--- src/rtl/jk_exc_pkg.sv ---
// jk_exc_pkg: shared definitions for the JK excitation generator.
//   DC_ZERO / DC_DSTYLE : don't-care fill policies for the excitation table.
//   jk_bit_t            : J/K pair for a single flip-flop.
//   exc_bit_t           : J/K plus toggle for a single flip-flop; the
//                         width-dependent excitation word is built from this
//                         in jk_excitation_gen, where WIDTH is known.
//   jk_excite()         : pure per-bit excitation (inverse JK table).
package jk_exc_pkg;

  localparam int unsigned DC_ZERO   = 0;
  localparam int unsigned DC_DSTYLE = 1;

  typedef struct packed {
    logic j;
    logic k;
  } jk_bit_t;

  typedef struct packed {
    logic j;
    logic k;
    logic t;
  } exc_bit_t;

  // Excitation for one flip-flop going prev -> next.
  //   0->0: J=0 K=x   0->1: J=1 K=x   1->0: J=x K=1   1->1: J=x K=0
  // DC_ZERO fills x with 0; DC_DSTYLE makes J=next, K=~next, which also
  // satisfies every row of the table.
  function automatic jk_bit_t jk_excite(input logic        prev,
                                        input logic        next,
                                        input int unsigned dc_policy);
    jk_bit_t r;
    if (dc_policy == DC_DSTYLE) begin
      r.j = next;
      r.k = ~next;
    end else begin
      r.j = ~prev & next;
      r.k = prev & ~next;
    end
    return r;
  endfunction

  function automatic exc_bit_t bit_excite(input logic        prev,
                                          input logic        next,
                                          input int unsigned dc_policy);
    exc_bit_t r;
    jk_bit_t  jk;
    jk  = jk_excite(prev, next, dc_policy);
    r.j = jk.j;
    r.k = jk.k;
    r.t = prev ^ next;
    return r;
  endfunction

endpackage

--- src/rtl/jk_excitation_gen_skid_buf2.sv ---
// skid_buf2: generic 2-entry valid/ready buffer.
//   clk, rst_n        : clock, asynchronous active-low reset
//   in_valid/in_ready : producer handshake; in_ready is a registered
//                       "not full" flag, independent of out_ready
//   in_data [PW]      : payload written on in_valid & in_ready
//   out_valid/out_ready: consumer handshake
//   out_data [PW]     : head-of-queue payload, zero when empty
// Entries leave in acceptance order. Holding in_ready low when full means
// a push never coincides with a full buffer.
module skid_buf2 #(
  parameter int unsigned PW = 8
) (
  input  logic          clk,
  input  logic          rst_n,
  input  logic          in_valid,
  output logic          in_ready,
  input  logic [PW-1:0] in_data,
  output logic          out_valid,
  input  logic          out_ready,
  output logic [PW-1:0] out_data
);

  logic [PW-1:0] mem [2];
  logic          rd_ptr;
  logic          wr_ptr;
  logic [1:0]    count;
  logic [1:0]    count_nx;
  logic          push;
  logic          pop;

  assign push      = in_valid & in_ready;
  assign pop       = out_valid & out_ready;
  assign out_valid = (count != 2'd0);
  assign out_data  = out_valid ? mem[rd_ptr] : '0;

  always_comb begin
    count_nx = count;
    case ({push, pop})
      2'b10:   count_nx = count + 2'd1;
      2'b01:   count_nx = count - 2'd1;
      default: count_nx = count;
    endcase
  end

  always_ff @(posedge clk or negedge rst_n) begin
    if (!rst_n) begin
      for (int unsigned i = 0; i < 2; i++) mem[i] <= '0;
      rd_ptr   <= 1'b0;
      wr_ptr   <= 1'b0;
      count    <= 2'd0;
      in_ready <= 1'b1;
    end else begin
      if (push) begin
        mem[wr_ptr] <= in_data;
        wr_ptr      <= ~wr_ptr;
      end
      if (pop) rd_ptr <= ~rd_ptr;
      count    <= count_nx;
      // Ready for the next cycle is derived from the occupancy we are about
      // to hold, so it never depends combinationally on out_ready.
      in_ready <= (count_nx != 2'd2);
    end
  end

endmodule

--- src/rtl/jk_excitation_gen.sv ---
// jk_excitation_gen: turns a stream of target states into J/K/T excitation
// for a WIDTH-bit bank of JK flip-flops, tracking the bank state internally.
//   clk, rst_n          : clock, asynchronous active-low reset
//   in_valid/in_ready   : target handshake (in_ready registered)
//   in_target [WIDTH]   : desired next state
//   in_load             : preset the model to in_target, emit no word
//   out_valid/out_ready : excitation handshake
//   out_j/out_k [WIDTH] : J and K inputs
//   out_t [WIDTH]       : toggle mask prev ^ next
//   out_prev [WIDTH]    : model state before the transition
//   out_tcount          : popcount of out_t
module jk_excitation_gen
  import jk_exc_pkg::*;
#(
  parameter int unsigned      WIDTH     = 4,
  parameter logic [WIDTH-1:0] INIT      = '0,
  parameter int unsigned      DC_POLICY = DC_ZERO
) (
  input  logic                         clk,
  input  logic                         rst_n,
  input  logic                         in_valid,
  output logic                         in_ready,
  input  logic [WIDTH-1:0]             in_target,
  input  logic                         in_load,
  output logic                         out_valid,
  input  logic                         out_ready,
  output logic [WIDTH-1:0]             out_j,
  output logic [WIDTH-1:0]             out_k,
  output logic [WIDTH-1:0]             out_t,
  output logic [WIDTH-1:0]             out_prev,
  output logic [$clog2(WIDTH+1)-1:0]   out_tcount
);

  localparam int unsigned CW = $clog2(WIDTH + 1);

  typedef struct packed {
    logic [WIDTH-1:0] j;
    logic [WIDTH-1:0] k;
    logic [WIDTH-1:0] t;
    logic [WIDTH-1:0] prev;
    logic [CW-1:0]    tcount;
  } exc_word_t;

  localparam int unsigned PW = $bits(exc_word_t);

  logic [WIDTH-1:0] q;
  exc_word_t        word;
  exc_word_t        head;
  exc_bit_t         eb;
  logic [PW-1:0]    buf_out;
  logic             push_valid;
  logic             accept;

  assign accept     = in_valid & in_ready;
  // Load words share the handshake but never enter the buffer.
  assign push_valid = in_valid & ~in_load;

  always_ff @(posedge clk or negedge rst_n) begin
    if (!rst_n) q <= INIT;
    else if (accept) q <= in_target;
  end

  always_comb begin
    word = '0;
    eb   = '0;
    word.prev = q;
    for (int unsigned i = 0; i < WIDTH; i++) begin
      eb = bit_excite(q[i], in_target[i], DC_POLICY);
      word.j[i] = eb.j;
      word.k[i] = eb.k;
      word.t[i] = eb.t;
      word.tcount = word.tcount + CW'(eb.t);
    end
  end

  skid_buf2 #(
    .PW (PW)
  ) u_buf (
    .clk       (clk),
    .rst_n     (rst_n),
    .in_valid  (push_valid),
    .in_ready  (in_ready),
    .in_data   (word),
    .out_valid (out_valid),
    .out_ready (out_ready),
    .out_data  (buf_out)
  );

  assign head       = buf_out;
  assign out_j      = head.j;
  assign out_k      = head.k;
  assign out_t      = head.t;
  assign out_prev   = head.prev;
  assign out_tcount = head.tcount;

endmodule

--- config.mk ---
export PLATFORM = asap7
export DESIGN_NAME = jk_excitation_gen
export DESIGN_NICKNAME = d
export VERILOG_FILES = /design/src/rtl/jk_exc_pkg.sv /design/src/rtl/jk_excitation_gen_skid_buf2.sv /design/src/rtl/jk_excitation_gen.sv
export SDC_FILE = /design/constraint.sdc
export NUM_CORES = 1
export LEC_CHECK = 0
export BUFFER_PORTS_ARGS = -buffer_cell BUFx2_ASAP7_75t_R
export CORE_AREA = 1 1 8 9.9
export CORNER = TC
export CTS_CLUSTER_SIZE = 16
export DETAILED_ROUTE_END_ITERATION = 8
export DIE_AREA = 0 0 9 10.9
export GPL_TIMING_DRIVEN = 0
export MAX_ROUTING_LAYER = M5
export PLACE_DENSITY = 0.84
export SYNTH_ARGS = -nofsm -noshare
export SYNTH_HDL_FRONTEND = slang
export SYNTH_SLANG_ARGS = --single-unit
--- constraint.sdc ---
# times in ps, capacitances in fF
create_clock -name clk -period 900 [get_ports clk]
set_input_delay 180 -clock clk [delete_from_list [all_inputs] [get_ports clk]]
set_output_delay 180 -clock clk [all_outputs]
set_load 3 [all_outputs]
## Yosys cells after proc, flatten, opt, wreduce, memory -nomap -nowiden

Index checks and enable logic that the tools add are counted.

- Flip-flop bits (word level): 47
- Input bits: 9
- Output and inout bits: 21
- Word-level logic and storage cells: 57

- $add $sub $neg: 5
- Magnitude comparators: 3
- Eq/ne operators: 3
- Multiplexer cells: 8
- Bitwise logic cells: 29
- Reduce and logical (&&, ||, !) cells: 2

Operators with widths:

| cell | count |
|---|---|
| 19-bit two-way mux | 5 |
| 38-bit bitwise mux | 1 |
| 19-bit demux with 1-bit select | 1 |
| 1-bit AND | 12 |
| 1-bit NOT | 11 |
| 2-bit greater-or-equal comparator (second input constant) | 2 |
| 1-bit NOT with 2-bit output | 2 |
| 2-bit case mux with 2 select lines | 1 |
| 1-bit XOR | 4 |
| 2-bit by 1-bit adder with 3-bit output | 1 |
| 3-bit by 1-bit adder with 3-bit output | 1 |
| 1-bit by 1-bit adder with 2-bit output | 1 |
| 2-bit by 1-bit adder with 2-bit output (second input constant) | 1 |
| 2-bit by 1-bit == test with 1-bit output (second input constant) | 1 |
| 2-bit == test (second input constant) | 1 |
| 2-bit by 1-bit < comparator with 1-bit output (second input constant) | 1 |
| 2-bit inequality test (second input constant) | 1 |
| 2-bit nonzero test | 1 |
| 2-bit by 1-bit subtractor with 2-bit output (second input constant) | 1 |
| 1-bit logical AND | 1 |

## Logic depth before layout (Yosys ltp)

Gate-level depths: netlist of the first run.

- Depth after elaboration: 6
- Depth in mapped cells: 6

## Hierarchy

Synthesis of the first run repeated with hierarchy kept, for this count alone.

- Cell total of the unflattened synthesis: 255
- Area, all modules: 37.310 um^2

Modules (own cells, without submodules):

| module | times used | cells an instance | area each (um^2) | seq. area each (um^2) |
|---|---|---|---|---|
| skid_buf2 | 1 | 216 | 32.543 | 16.300 |
| jk_excitation_gen | 1 | 39 | 4.768 | 1.516 |

## Worst setup path after synthesis of the first run

OpenSTA, ideal clock, no wires.

- Kind: input to register
- From: in in_target[3]
- To: reg u_buf.mem[21] (netlist name)
- Library setup time: 24.0 ps
- Data arrival time: 373.9 ps
- Data required time: 876.0 ps
- Setup slack: 502.2 ps
- Stages: 5
- Cells stage by stage: XNOR2x2 FAx1 OR3x1 AND2x2 AOI21x1

- Longest elaborated chain between the ends: 3

Ends and longest elaborated chain:

| what | RTL line | source |
|---|---|---|
| start: declaration | jk_excitation_gen.sv:23 | `input logic [WIDTH-1:0] in_target,` |
| 1-bit XOR | jk_exc_pkg.sv:50 | `r.t = prev ^ next;` |
| 3-bit by 1-bit adder with 3-bit output | jk_excitation_gen.sv:72 | `word.tcount = word.tcount + CW'(eb.t);` |
| 38-bit bitwise mux | jk_excitation_gen_skid_buf2.sv:54 | `mem[wr_ptr] <= in_data;` |
| end signal: indexed assignment | jk_excitation_gen_skid_buf2.sv:54 |  |
| end: declaration | jk_excitation_gen_skid_buf2.sv:23 | `logic [PW-1:0] mem [2];` |

No other way between the ends.
A chain may end at the register's enable or synchronous reset.

## Worst setup path after layout of the first run

- From: reg u_buf.rd_ptr
- To: out out_prev[0]

- Longest elaborated chain between the ends: 5

Ends and longest elaborated chain:

| what | RTL line | source |
|---|---|---|
| start: declaration | jk_excitation_gen_skid_buf2.sv:24 | `logic rd_ptr;` |
| start signal: assignment | jk_excitation_gen_skid_buf2.sv:57 | `if (pop) rd_ptr <= ~rd_ptr;` |
| 1-bit NOT with 2-bit output (implied by the code) | jk_excitation_gen_skid_buf2.sv:34 | `assign out_data = out_valid ? mem[rd_ptr] : '0;` |
| 19-bit two-way mux (implied by the code) (3 in series) | jk_excitation_gen_skid_buf2.sv:34 |  |
| 19-bit two-way mux | jk_excitation_gen_skid_buf2.sv:34 |  |
| end: declaration | jk_excitation_gen.sv:30 | `output logic [WIDTH-1:0] out_prev,` |

No other way between the ends. The select of a mux whose other input is x is not followed.

==> impl_results.rst, run 1 <==
.. list-table::
   :header-rows: 1

   * - Metric
     - Value
   * - Status
     - complete, no violations
   * - Cell at the slowest stage of the critical path
     - DFFASRHQNx1
   * - Post-detailed-route wirelength per cell
     - between 1.5 and 2 um
   * - Initial Util
     - 61.4%
   * - Area added between synthesis and finish
     - 17.6%
   * - Path type of the worst setup path
     - reg2out
   * - Final net count
     - 344
   * - Number of global-route vias before repair
     - between 2000 and 2500
   * - Tot GR Track Use
     - around 11%
   * - IO Pins
     - 30
   * - Antenna Violating Nets Remaining
     - 0
   * - Kind of start point of the critical path
     - flip-flop
   * - Max-Slew Margin vs Limit
     - about a third
   * - CTS buffer count
     - 5
   * - Die X
     - approximately 9 um
   * - Final weighted congestion in routability-driven placement
     - 0.556
   * - Part of the cycle the worst path needs
     - between 50% and 60%
   * - Leakage power of the design
     - around 28 nW
   * - Cell area after synthesis
     - around 37 um^2
   * - Number of maximum-capacitance violations
     - 0
   * - Highest clock rate
     - 2190 MHz
   * - Overall die height
     - between 10 and 15 um
   * - Yosys warnings
     - 1
   * - Wire length of the first global-routing pass
     - 1040 um
   * - Min setup slack post-route
     - about 440 ps
   * - Synthesis-stage register bit count
     - 47
   * - Via count
     - roughly 2400
   * - Sequential cell area fraction in the yosys report
     - around 48%
   * - Largest buffer count on any clock path
     - 2
   * - Post-CTS Setup Inserts
     - 0
   * - Routed vias/inst
     - just over 6
   * - Unrepaired setup endpoints after global routing
     - no
   * - Total global routing overflow
     - 0
   * - Share of layout cells above drive strength 1
     - around 37%
   * - Type of the worst min-delay path
     - reg2reg
   * - Distinct cell type count of the synthesized netlist
     - 29
   * - Total power divided by cell area
     - 7510 mW/mm^2
   * - Total negative slack
     - 0 ps
   * - # fillers
     - roughly 320
   * - Cell family with the largest share of critical-path delay
     - buffers and inverters
   * - Synthesized instance count
     - between 200 and 300
   * - Register clock-pin slew on the reported worst setup and hold paths
     - around 40 ps
   * - Maximum number of pins on one net before global-route repair
     - 48
   * - Count of hold-fix buffers inserted at cts
     - 0
   * - Latest clock arrival within the worst-skew pair
     - about 57 ps
   * - Routed Wire Length
     - between 600 and 700 um
   * - Residual DRC
     - 0
   * - CTS Sinks
     - 47
   * - Endpoints failing hold
     - 0
   * - Die outline area
     - just under 100 um^2
   * - Overall Power
     - 0.326 mW
   * - Count of inserted antenna diode cells
     - 0
   * - Count of buffer and inverter cells on the critical path
     - 3
   * - First-pass iteration count of the detailed router
     - 4
   * - Largest driver fanout on the critical path
     - 10
   * - Actual slew at the worst max-slew pin
     - roughly 220 ps
   * - Post-synth ARST share
     - 100%
   * - Core region area
     - 60.2 um^2
   * - Cell-by-cell trace of the critical path
     - BUFx2, BUFx2, OA211x2, BUFx2
   * - Clock tree from TritonCTS
     - done
   * - Library cell with the largest summed area after synthesis
     - DFFASRHQNx1
   * - Post-synth top flop
     - DFFASRHQNx1
   * - Arrival time of data at the critical path endpoint
     - 276 ps
   * - HPWL after detailed placement
     - around 460 um
   * - Avg Inst Size Synth
     - 0.147 um^2
   * - Required arrival time at the worst endpoint
     - roughly 720 ps
   * - Clock skew
     - 5.45 ps
   * - Number of cells in the finished layout apart from fillers
     - just under 400
   * - Number of violations reported at the end of detailed-routing iteration 0
     - about 60
   * - Kind of end point of the critical path
     - primary output
   * - Setup violation total in the final timing report
     - 0
   * - Max-slew violation count
     - 0
   * - VDD IR max
     - between 1.5 and 2 mV
   * - Number of instances in the placed design
     - between 300 and 400
   * - Cell row count
     - 32
   * - Port Buffers
     - 29
   * - Number of cells upsized or downsized after cts
     - 0
   * - Layout Utilization
     - approximately 72%
   * - Cell at the root of the clock tree
     - BUFx2
   * - Period minus WS final
     - 456 ps
   * - Largest cells by area after synthesis
     - DFFASRHQNx1, NAND2x1, OA211x2
   * - Max H-tree Level
     - 2
   * - Top cell type's share of synthesized area
     - about half
   * - Minimum setup slack after placement
     - between 400 and 500 ps
   * - Most Frequent Cell on Critical Path
     - BUFx2
   * - CP max stage delay
     - 71 ps
flip-flops by register name, indices dropped and copies added (netlist names):
signal,count
u_buf.wr_ptr,1
u_buf.in_ready,1
u_buf.mem,38
u_buf.count,2
q,4
u_buf.rd_ptr,1
power by group:
part	total, mW	internal [mW]	switching, mW
Clock	0.0267	0.00725	0.0195
Combinational	0.182	0.0909	0.0907
Sequential	0.118	0.0984	0.0197
Total	0.326	0.197	0.130
cells in the mapped netlist (all sizes together), types with 2 or more instances:
cell / n
AO21: 26
OR3: 10
NAND2: 29
NOR2: 18
XOR2: 2
AND2: 20
AND4: 2
DFFASRHQN: 47
OAI21: 7
BUF: 17
INV: 28
OA21: 9
XNOR2: 9
OR4: 2
OA211: 19
cell usage in the layout (no fill, tap or decap):
master | synthesis | final
NOR2x1 | 18 | 18
XNOR2x2 | 7 | 7
AND4x1 | 2 | 2
AND2x2 | 20 | 20
BUFx3 | 4 | 4
INVx4 | 1 | 1
TIEHIx1 | 1 | 47
BUFx12f | 1 | 1
AOI211x1 | 1 | 1
OAI21x1 | 7 | 7
INVx2 | 1 | 1
OR4x1 | 2 | 2
OR3x1 | 10 | 10
AO221x1 | 1 | 1
AOI21x1 | 1 | 1
BUFx2 | 9 | 44
AO21x2 | 9 | 9
FAx1 | 1 | 1
XOR2x2 | 2 | 2
DFFASRHQNx1 | 47 | 47
INVx1 | 26 | 26
INVx3 | 0 | 1
BUFx6f | 3 | 3
XNOR2x1 | 2 | 2
AO21x1 | 17 | 17
OA21x2 | 9 | 9
AND3x1 | 1 | 1
OR2x2 | 1 | 1
NAND2x1 | 29 | 29
OA211x2 | 19 | 19
metrics by stage:
step	cell area (um^2)	hold WS, ps
floorplan	39.0	54.7
global route	43.5	55.1
CTS	43.5	53.9
finish	43.5	53.5
detailed placement	43.0	56.6
global placement	43.0	56.2
routing by layer:
metal  up-vias  share of wire, %  track usage (%)  wire length (um)
M1         924                 -                -                 -
M6           0                 0                -                 0
M3         133                52             17.7               335
M4          21               8.9             2.03                57
M2        1361                36             18.7               229
M5           0               2.8             2.63                18
M7           -                 0                -                 0
cells by family (layout without fill, tap and decap cells):
group	count (synthesis)	count (layout)	share of synthesized area (%)
xor+xnor	11	11	4.85
buf+inv	45	81	8.09
simple gates	83	83	19.8
compound gates	64	64	18.4
flops	47	47	48.2
fa+ha+maj	1	1	0.552
other cells	1	47	0.118
layout make-up:
cell class	count	area [um^2]	share of cell area (%)
multi-input cells	159	16.1	37.1
plain buffers	17	1.71	3.92
clock buffers	6	0.437	1.01
tie cells	47	2.06	4.73
inverters	28	1.28	2.95
clock inverters	1	0.0729	0.168
flip-flops and latches	47	17.8	41.0
repair buffers	29	2.11	4.86
well taps	64	1.87	4.29
worst paths after layout:
path / cells past startpoint / startpoint / end / slack [ps]
setup / recovery: 4 / u_buf.rd_ptr$_DFFE_PN0P_ / out_prev[0] / 444
max in group asynchronous: 1 / rst_n / u_buf.in_ready$_DFF_PN1_ / 653
hold / removal: 1 / u_buf.mem[11]$_DFFE_PN0P_ / u_buf.mem[11]$_DFFE_PN0P_ / 54
min in group asynchronous: 1 / rst_n / u_buf.mem[5]$_DFFE_PN0P_ / 155
hold reg to reg: 1 / u_buf.mem[11]$_DFFE_PN0P_ / u_buf.mem[11]$_DFFE_PN0P_ / 54
setup reg to reg: 6 / q[2]$_DFFE_PN0P_ / u_buf.mem[21]$_DFFE_PN0P_ / 570
worst reg2reg max path: cells and delay by family (launching register included):
family / cells / stage delay, ps
XOR/XNOR: 1 / 47
buffers and inverters: 1 / 33
AND/OR/NAND/NOR: 2 / 77
AO/OA/AOI/OAI: 1 / 11
adder cells (fa/ha/maj): 1 / 83
flip-flops: 1 / 61
Note: power is estimated with default switching activity, not from simulation.
==> run 2: changes to the inputs <==
--- a/config.mk
+++ b/config.mk
@@ -5,15 +5,16 @@
 export SDC_FILE = /design/constraint.sdc
 export NUM_CORES = 1
 export LEC_CHECK = 0
+export ABC_AREA = 1
 export BUFFER_PORTS_ARGS = -buffer_cell BUFx2_ASAP7_75t_R
-export CORE_AREA = 1 1 8 9.9
+export CORE_AREA = 1 1 8.7 10.8
 export CORNER = TC
 export CTS_CLUSTER_SIZE = 16
 export DETAILED_ROUTE_END_ITERATION = 8
-export DIE_AREA = 0 0 9 10.9
+export DIE_AREA = 0 0 9.7 11.8
 export GPL_TIMING_DRIVEN = 0
 export MAX_ROUTING_LAYER = M5
-export PLACE_DENSITY = 0.84
+export PLACE_DENSITY = 0.76
 export SYNTH_ARGS = -nofsm -noshare
 export SYNTH_HDL_FRONTEND = slang
 export SYNTH_SLANG_ARGS = --single-unit
==> constraint.sdc (replaced) <==
# times in ps, capacitances in fF
create_clock -name clk -period 390 [get_ports clk]
set_input_delay 78 -clock clk [delete_from_list [all_inputs] [get_ports clk]]
set_output_delay 78 -clock clk [all_outputs]
set_load 3 [all_outputs]
==> impl_results.rst, run 2 <==
.. list-table::
   :header-rows: 1

   * - Metric
     - Value
   * - Status
     - complete, no violations
   * - Unrepaired setup endpoints after global routing
     - no
   * - Post-CTS Setup Inserts
     - 0
   * - Most Frequent Cell on Critical Path
     - BUFx2
   * - Cell-by-cell trace of the critical path
     - BUFx2, BUFx2, NAND2x1, OA211x2, BUFx2
   * - Max-Slew Margin vs Limit
     - about a third
   * - Routed vias/inst
     - slightly below 6
   * - Cell at the slowest stage of the critical path
     - DFFASRHQNx1
   * - Path type of the worst setup path
     - reg2out
   * - Kind of end point of the critical path
     - primary output
   * - Overall Power
     - about 0.81 mW
   * - Core region area
     - ~75 um^2
   * - Wire length of the first global-routing pass
     - 1110 um
   * - Post-Route Hold Slack
     - 41.1 ps
   * - Highest clock rate
     - approximately 2800 MHz
   * - Tot GR Track Use
     - under 10%
   * - Count of hold-fix buffers inserted at cts
     - 0
   * - Minimum setup slack after placement
     - approximately 28 ps
   * - CTS buffer count
     - 5
   * - Distinct cell type count of the synthesized netlist
     - 27
   * - Maximum number of pins on one net before global-route repair
     - 48
   * - Largest cells by area after synthesis
     - DFFASRHQNx1, NOR2x1, NAND2x1
   * - Avg Inst Size Synth
     - about 0.14 um^2
   * - Setup violation total in the final timing report
     - 0
   * - Source of the worst hold timing path
     - in_target[3]
   * - Count of buffer and inverter cells on the critical path
     - 3
   * - IO Pins
     - 30
   * - Largest buffer count on any clock path
     - 2
   * - Internal power consumption
     - ~0.47 mW
   * - Period minus WS final
     - approximately 360 ps
   * - Die outline area
     - roughly 110 um^2
   * - Min setup slack post-route
     - 29.2 ps
   * - Antenna Violating Nets Remaining
     - 0
   * - Yosys warnings
     - 1
   * - Most frequently used cell type in the post-synthesis netlist
     - DFFASRHQNx1
   * - Part of the cycle the worst path needs
     - 92.5%
   * - Area added between synthesis and finish
     - 18.2%
   * - Share of layout cells above drive strength 1
     - 29.7%
   * - Number of maximum-capacitance violations
     - 0
   * - Post-synth top flop
     - DFFASRHQNx1
   * - Max H-tree Level
     - 2
   * - Arrival time of data at the critical path endpoint
     - about 280 ps
   * - CTS Sinks
     - 47
   * - Via count
     - 2543
   * - Largest driver fanout on the critical path
     - 10
   * - Type of the worst min-delay path
     - in2reg
   * - Switching fraction of total power
     - a little over two fifths
   * - VDD IR max
     - about 3.7 mV
   * - Library cell with the largest summed area after synthesis
     - DFFASRHQNx1
   * - Max-slew violation count
     - 0
   * - Post-detailed-route wirelength per cell
     - about 1.6 um
   * - Residual DRC
     - 0
   * - Clock tree from TritonCTS
     - done
   * - Critical R2R Launch
     - q[2]$_DFFE_PN0P_
   * - Total global routing overflow
     - 0
   * - Number of cells upsized or downsized after cts
     - 0
   * - Clock Power Share
     - around 9%
   * - HPWL after detailed placement
     - 502 um
   * - Register clock-pin slew on the reported worst setup and hold paths
     - between 40 and 50 ps
   * - First-pass iteration count of the detailed router
     - 3
   * - Latest clock arrival within the worst-skew pair
     - around 55 ps
   * - Count of inserted antenna diode cells
     - 0
   * - Worst setup path start
     - u_buf.rd_ptr$_DFFE_PN0P_
   * - Cell at the root of the clock tree
     - BUFx2
   * - Share of power burned in registers
     - 32.8%
   * - Post-synth ARST share
     - between 90% and 100%
   * - Leakage power of the design
     - 27.8 nW
   * - Total negative slack
     - 0 ps
   * - Initial Util
     - just over 50%
   * - Most common cell after layout, fill and taps aside
     - BUFx2
   * - Clock skew
     - around 4.9 ps
   * - Kind of start point of the critical path
     - flip-flop
   * - Cell row count
     - 36
   * - Total power divided by cell area
     - approximately 18000 mW/mm^2
   * - Number of violations reported at the end of detailed-routing iteration 0
     - 31
   * - Top cell type's share of synthesized area
     - between 40% and 50%
   * - Required arrival time at the worst endpoint
     - 312 ps
   * - Largest register by flop count
     - u_buf.mem
   * - Cell area after synthesis
     - roughly 38 um^2
   * - CP max stage delay
     - ~60 ps
   * - Synth top cells by count
     - DFFASRHQNx1, NOR2x1, NAND2x1
   * - Fraction of power consumed by combinational cells
     - 58.3%
   * - Number of global-route vias before repair
     - between 2000 and 2500
   * - Endpoints failing hold
     - 0
   * - Final net count
     - approximately 360
   * - Die X
     - between 9 and 10 um
   * - Power dissipated by switching net loads
     - between 0.3 and 0.4 mW
   * - Routed Wire Length
     - 671 um
   * - Commonest non-fill, non-tap cells in the layout
     - BUFx2, DFFASRHQNx1, TIEHIx1
   * - Cell family with the largest share of critical-path delay
     - buffers and inverters
   * - Actual slew at the worst max-slew pin
     - around 210 ps
   * - Final weighted congestion in routability-driven placement
     - around 0.57
   * - Synthesis-stage register bit count
     - 47
   * - Number of flip-flops in the largest register
     - 38
   * - Synthesized instance count
     - approximately 270
   * - Sequential cell area fraction in the yosys report
     - 46.8%
   * - Largest registers
     - u_buf.mem (38), q (4), u_buf.count (2)
   * - Overall die height
     - roughly 12 um
   * - Port Buffers
     - 29
   * - Layout Utilization
     - about three fifths
-- run 2: cell count changes after synthesis, sizes merged, moves of 3 or more --
cell and change:
AOI21 +4, NAND2 +6, NAND3 +3, AND2 -18, AO21 +8, OA211 -3
BUF +4, OR3 -9, NOR2 +20, XNOR2 -8, OAI21 +4, INV +9
-- run 2: power by group through the flow --
stage	combinational (mW)	clock, mW	sequential, mW
finish	0.473	0.0723	0.266
global route	0.496	0.0778	0.270
CTS	0.476	0.0731	0.267
detailed placement	0.475	0	0.272
global placement	0.471	0	0.270
floorplan	0.382	0	0.267
-- run 2: kinds of logic (layout without fill, tap and decap cells) --
| kind of cell | Yosys count | in the layout | synth area share [%] |
|---|---|---|---|
| AND/OR/NAND/NOR | 83 | 83 | 20.5 |
| AO/OA/AOI/OAI | 76 | 76 | 20.5 |
| adder cells (fa/ha/maj) | 1 | 1 | 0.536 |
| other | 1 | 47 | 0.115 |
| flip-flops | 47 | 47 | 46.8 |
| buffers and inverters | 58 | 95 | 9.49 |
| XOR/XNOR | 5 | 5 | 2.11 |
-- run 2: per-layer routing --
layer | up-vias | global-route usage (%) | wire, um
M7 | - | - | 0
M6 | 0 | - | 0
M5 | 0 | 2.19 | 20
M4 | 22 | 1.77 | 53
M3 | 135 | 16.6 | 355
M2 | 1422 | 16.3 | 242
M1 | 964 | - | -
-- run 2: worst paths after layout --
kind | endpoint | slack (ps) | cells after the start
min in group asynchronous | u_buf.mem[32]$_DFFE_PN0P_ | 53 | 1
min | q[3]$_DFFE_PN0P_ | 41 | 2
max | out_prev[2] | 29 | 5
max reg2reg | u_buf.mem[1]$_DFFE_PN0P_ | 39 | 10
max in group asynchronous | u_buf.in_ready$_DFF_PN1_ | 241 | 1
min reg2reg | u_buf.mem[19]$_DFFE_PN0P_ | 68 | 2
-- run 2: cell type report --
cell class                 count  area [um^2]
buffer                        21         1.90
clock buffer                   8        0.714
fill                         411         29.5
inverter                      37         1.72
multi-input combinational    165         16.6
sequential                    47         17.8
tap                           72         2.10
tie                           47         2.06
timing repair buffer          29         2.11
-- run 2: worst register-to-register path: stages, from the launching register on --
cell	delay [ps]
DFFASRHQNx1	62
BUFx2	32
NAND2x1	22
INVx1	13
OR2x2	24
BUFx2	23
FAx1	59
INVx1	26
NAND3x1	36
NAND2x1	21
AOI21x1	16
-- run 2: stage by stage --
step	instances	instance area (um^2)
floorplan	317	40.1
global placement	418	44.3
detailed placement	418	44.3
CTS	426	45.0
global route	426	45.0
finish	426	45.0
==> run 3: changes to the inputs <==
==> constraint.sdc (replaced) <==
# times in ps, capacitances in fF
create_clock -name clk -period 390 [get_ports clk]
set_input_delay 19.5 -clock clk [delete_from_list [all_inputs] [get_ports clk]]
set_output_delay 19.5 -clock clk [all_outputs]
set_load 3 [all_outputs]
==> impl_results.rst, run 3 (synthesis gave the netlist of run 2 again) <==
.. list-table::
   :header-rows: 1

   * - Metric
     - Value
   * - Max-slew violation count
     - 0
   * - Initial Util
     - approximately 51%
   * - Overall die height
     - ~12 um
   * - Hold Path Cell Cnt
     - 3
   * - Required arrival time at the worst endpoint
     - ~430 ps
   * - Leakage power of the design
     - approximately 28 nW
   * - Routed Wire Length
     - just under 700 um
   * - Total power divided by cell area
     - between 15000 and 20000 mW/mm^2
   * - Setup violation total in the final timing report
     - 0
   * - Part of the cycle the worst path needs
     - approximately nine tenths
   * - Tot GR Track Use
     - roughly a tenth
   * - Largest registers
     - u_buf.mem (38), q (4), u_buf.count (2)
   * - Depth of the worst register-to-register path
     - 10
   * - Arrival time of data at the critical path endpoint
     - between 300 and 400 ps
   * - IO Pins
     - 30
   * - Latest clock arrival within the worst-skew pair
     - roughly 55 ps
   * - Unrepaired setup endpoints after global routing
     - no
   * - GRT M2 Usage
     - roughly 16%
   * - Global Route M3 Usage
     - between 15 and 20%
   * - Most common cell after layout, fill and taps aside
     - BUFx2
   * - Post-Route Hold Slack
     - around 7 ps
   * - Commonest non-fill, non-tap cells in the layout
     - BUFx2, DFFASRHQNx1, TIEHIx1
   * - Die X
     - just under 10 um
   * - Actual slew at the worst max-slew pin
     - 215 ps
   * - Period minus WS final
     - approximately 350 ps
   * - Core region area
     - ~75 um^2
   * - M4 usage
     - between 1.5 and 2%
   * - Cell at the root of the clock tree
     - BUFx2
   * - Largest buffer count on any clock path
     - 2
   * - Total negative slack
     - 0 ps
   * - Number of cells upsized or downsized after cts
     - 0
   * - Post-detailed-route wirelength per cell
     - 1.56 um
   * - Path type of the worst setup path
     - reg2reg
   * - Max H-tree Level
     - 2
   * - CTS Sinks
     - 47
   * - Number of global-route vias before repair
     - ~2400
   * - Routed vias/inst
     - between 5 and 6
   * - Number of flip-flops in the largest register
     - 38
   * - Register clock-pin slew on the reported worst setup and hold paths
     - about 40 ps
   * - VDD IR max
     - ~3.7 mV
   * - Port Buffers
     - 29
   * - Residual DRC
     - 0
   * - Final net count
     - around 370
   * - HPWL after detailed placement
     - 502 um
   * - Kind of end point of the critical path
     - flip-flop
   * - Maximum number of pins on one net before global-route repair
     - 48
   * - Type of the worst min-delay path
     - in2reg
   * - Minimum setup slack after placement
     - roughly 40 ps
   * - Highest clock rate
     - 2850 MHz
   * - Min setup slack post-route
     - 39.2 ps
   * - Endpoints failing hold
     - 0
   * - Max-Slew Margin vs Limit
     - between 30% and 40%
   * - Clock tree from TritonCTS
     - done
   * - Antenna Violating Nets Remaining
     - 0
   * - First-pass iteration count of the detailed router
     - 3
   * - Largest driver fanout on the critical path
     - 5
   * - # fillers
     - between 400 and 500
   * - Wire length of the first global-routing pass
     - 1120 um
   * - Overall Power
     - around 0.8 mW
   * - CTS buffer count
     - 5
   * - Most used routing layer in global routing
     - M3
   * - Largest register by flop count
     - u_buf.mem
   * - Status
     - complete, no violations
   * - Final weighted congestion in routability-driven placement
     - 0.573
   * - Number of maximum-capacitance violations
     - 0
   * - Cell row count
     - 36
   * - Via count
     - 2575
   * - Count of inserted antenna diode cells
     - 0
   * - Number of violations reported at the end of detailed-routing iteration 0
     - 28
   * - Die outline area
     - approximately 110 um^2
   * - Clock skew
     - 4.85 ps
   * - Area added between synthesis and finish
     - 19.8%
   * - Share of layout cells above drive strength 1
     - 31.2%
   * - Kind of start point of the critical path
     - flip-flop
   * - Total global routing overflow
     - 0
   * - Reg area
     - roughly 18 um^2
   * - Footprint of the multi-input gates
     - 16.6 um^2
## run 3: cell count changes in the layout (fill, tap and decap cells not counted)
| cell | delta |
|---|---|
| BUFx2 | +8 |
## run 3: what timing repair did
| item | CTS | global route |
|---|---|---|
| hold endpoints to repair | 12 | 2 |
| hold buffers | 7 | 1 |
| setup buffers | 0 | 0 |
| setup endpoints to repair | 0 | 0 |
## run 3: report_power, final
part | internal, mW | switching (mW)
clock network | 0.0288 | 0.0434
logic | 0.220 | 0.255
registers | 0.226 | 0.0405
## run 3: metal layers
layer	routed length (um)	share of wire [%]
M7	0	0
M6	0	0
M5	20	3.0
M4	48	7.1
M3	361	53
M2	246	36
## run 3: final timing paths
path,to,from,slack (ps)
max in group asynchronous,u_buf.in_ready$_DFF_PN1_,rst_n,281
min in group asynchronous,u_buf.mem[32]$_DFFE_PN0P_,rst_n,9
worst min register to register,u_buf.mem[21]$_DFFE_PN0P_,u_buf.mem[21]$_DFFE_PN0P_,68
worst max register to register,u_buf.mem[1]$_DFFE_PN0P_,q[2]$_DFFE_PN0P_,39
worst min-delay path,q[1]$_DFFE_PN0P_,in_target[1],7
worst max-delay path,u_buf.mem[1]$_DFFE_PN0P_,q[2]$_DFFE_PN0P_,39
## run 3: cell type report
class	count	area share [%]
tap	72	4.60
inverter	37	3.77
buffer	21	4.16
clock buffer	8	1.57
sequential	47	39.1
multi-input combinational	165	36.4
tie	47	4.51
timing repair buffer	37	5.91
## run 3: per-stage QoR
stage / utilization [%] / cell area, um^2 / cells
after global placement: 59.4 / 44.3 / 418
after floorplan: - / 40.1 / 317
after detailed placement: 59.4 / 44.3 / 418
final: 61.2 / 45.6 / 434
after global routing: 61.2 / 45.6 / 434
after CTS: 61.1 / 45.5 / 433
## run 3: critical path, stage by stage (launching register included)
cell         delay, ps
DFFASRHQNx1         61
BUFx2               32
NAND2x1             22
INVx1               13
OR2x2               24
BUFx2               23
FAx1                59
INVx1               26
NAND3x1             36
NAND2x1             21
AOI21x1             16
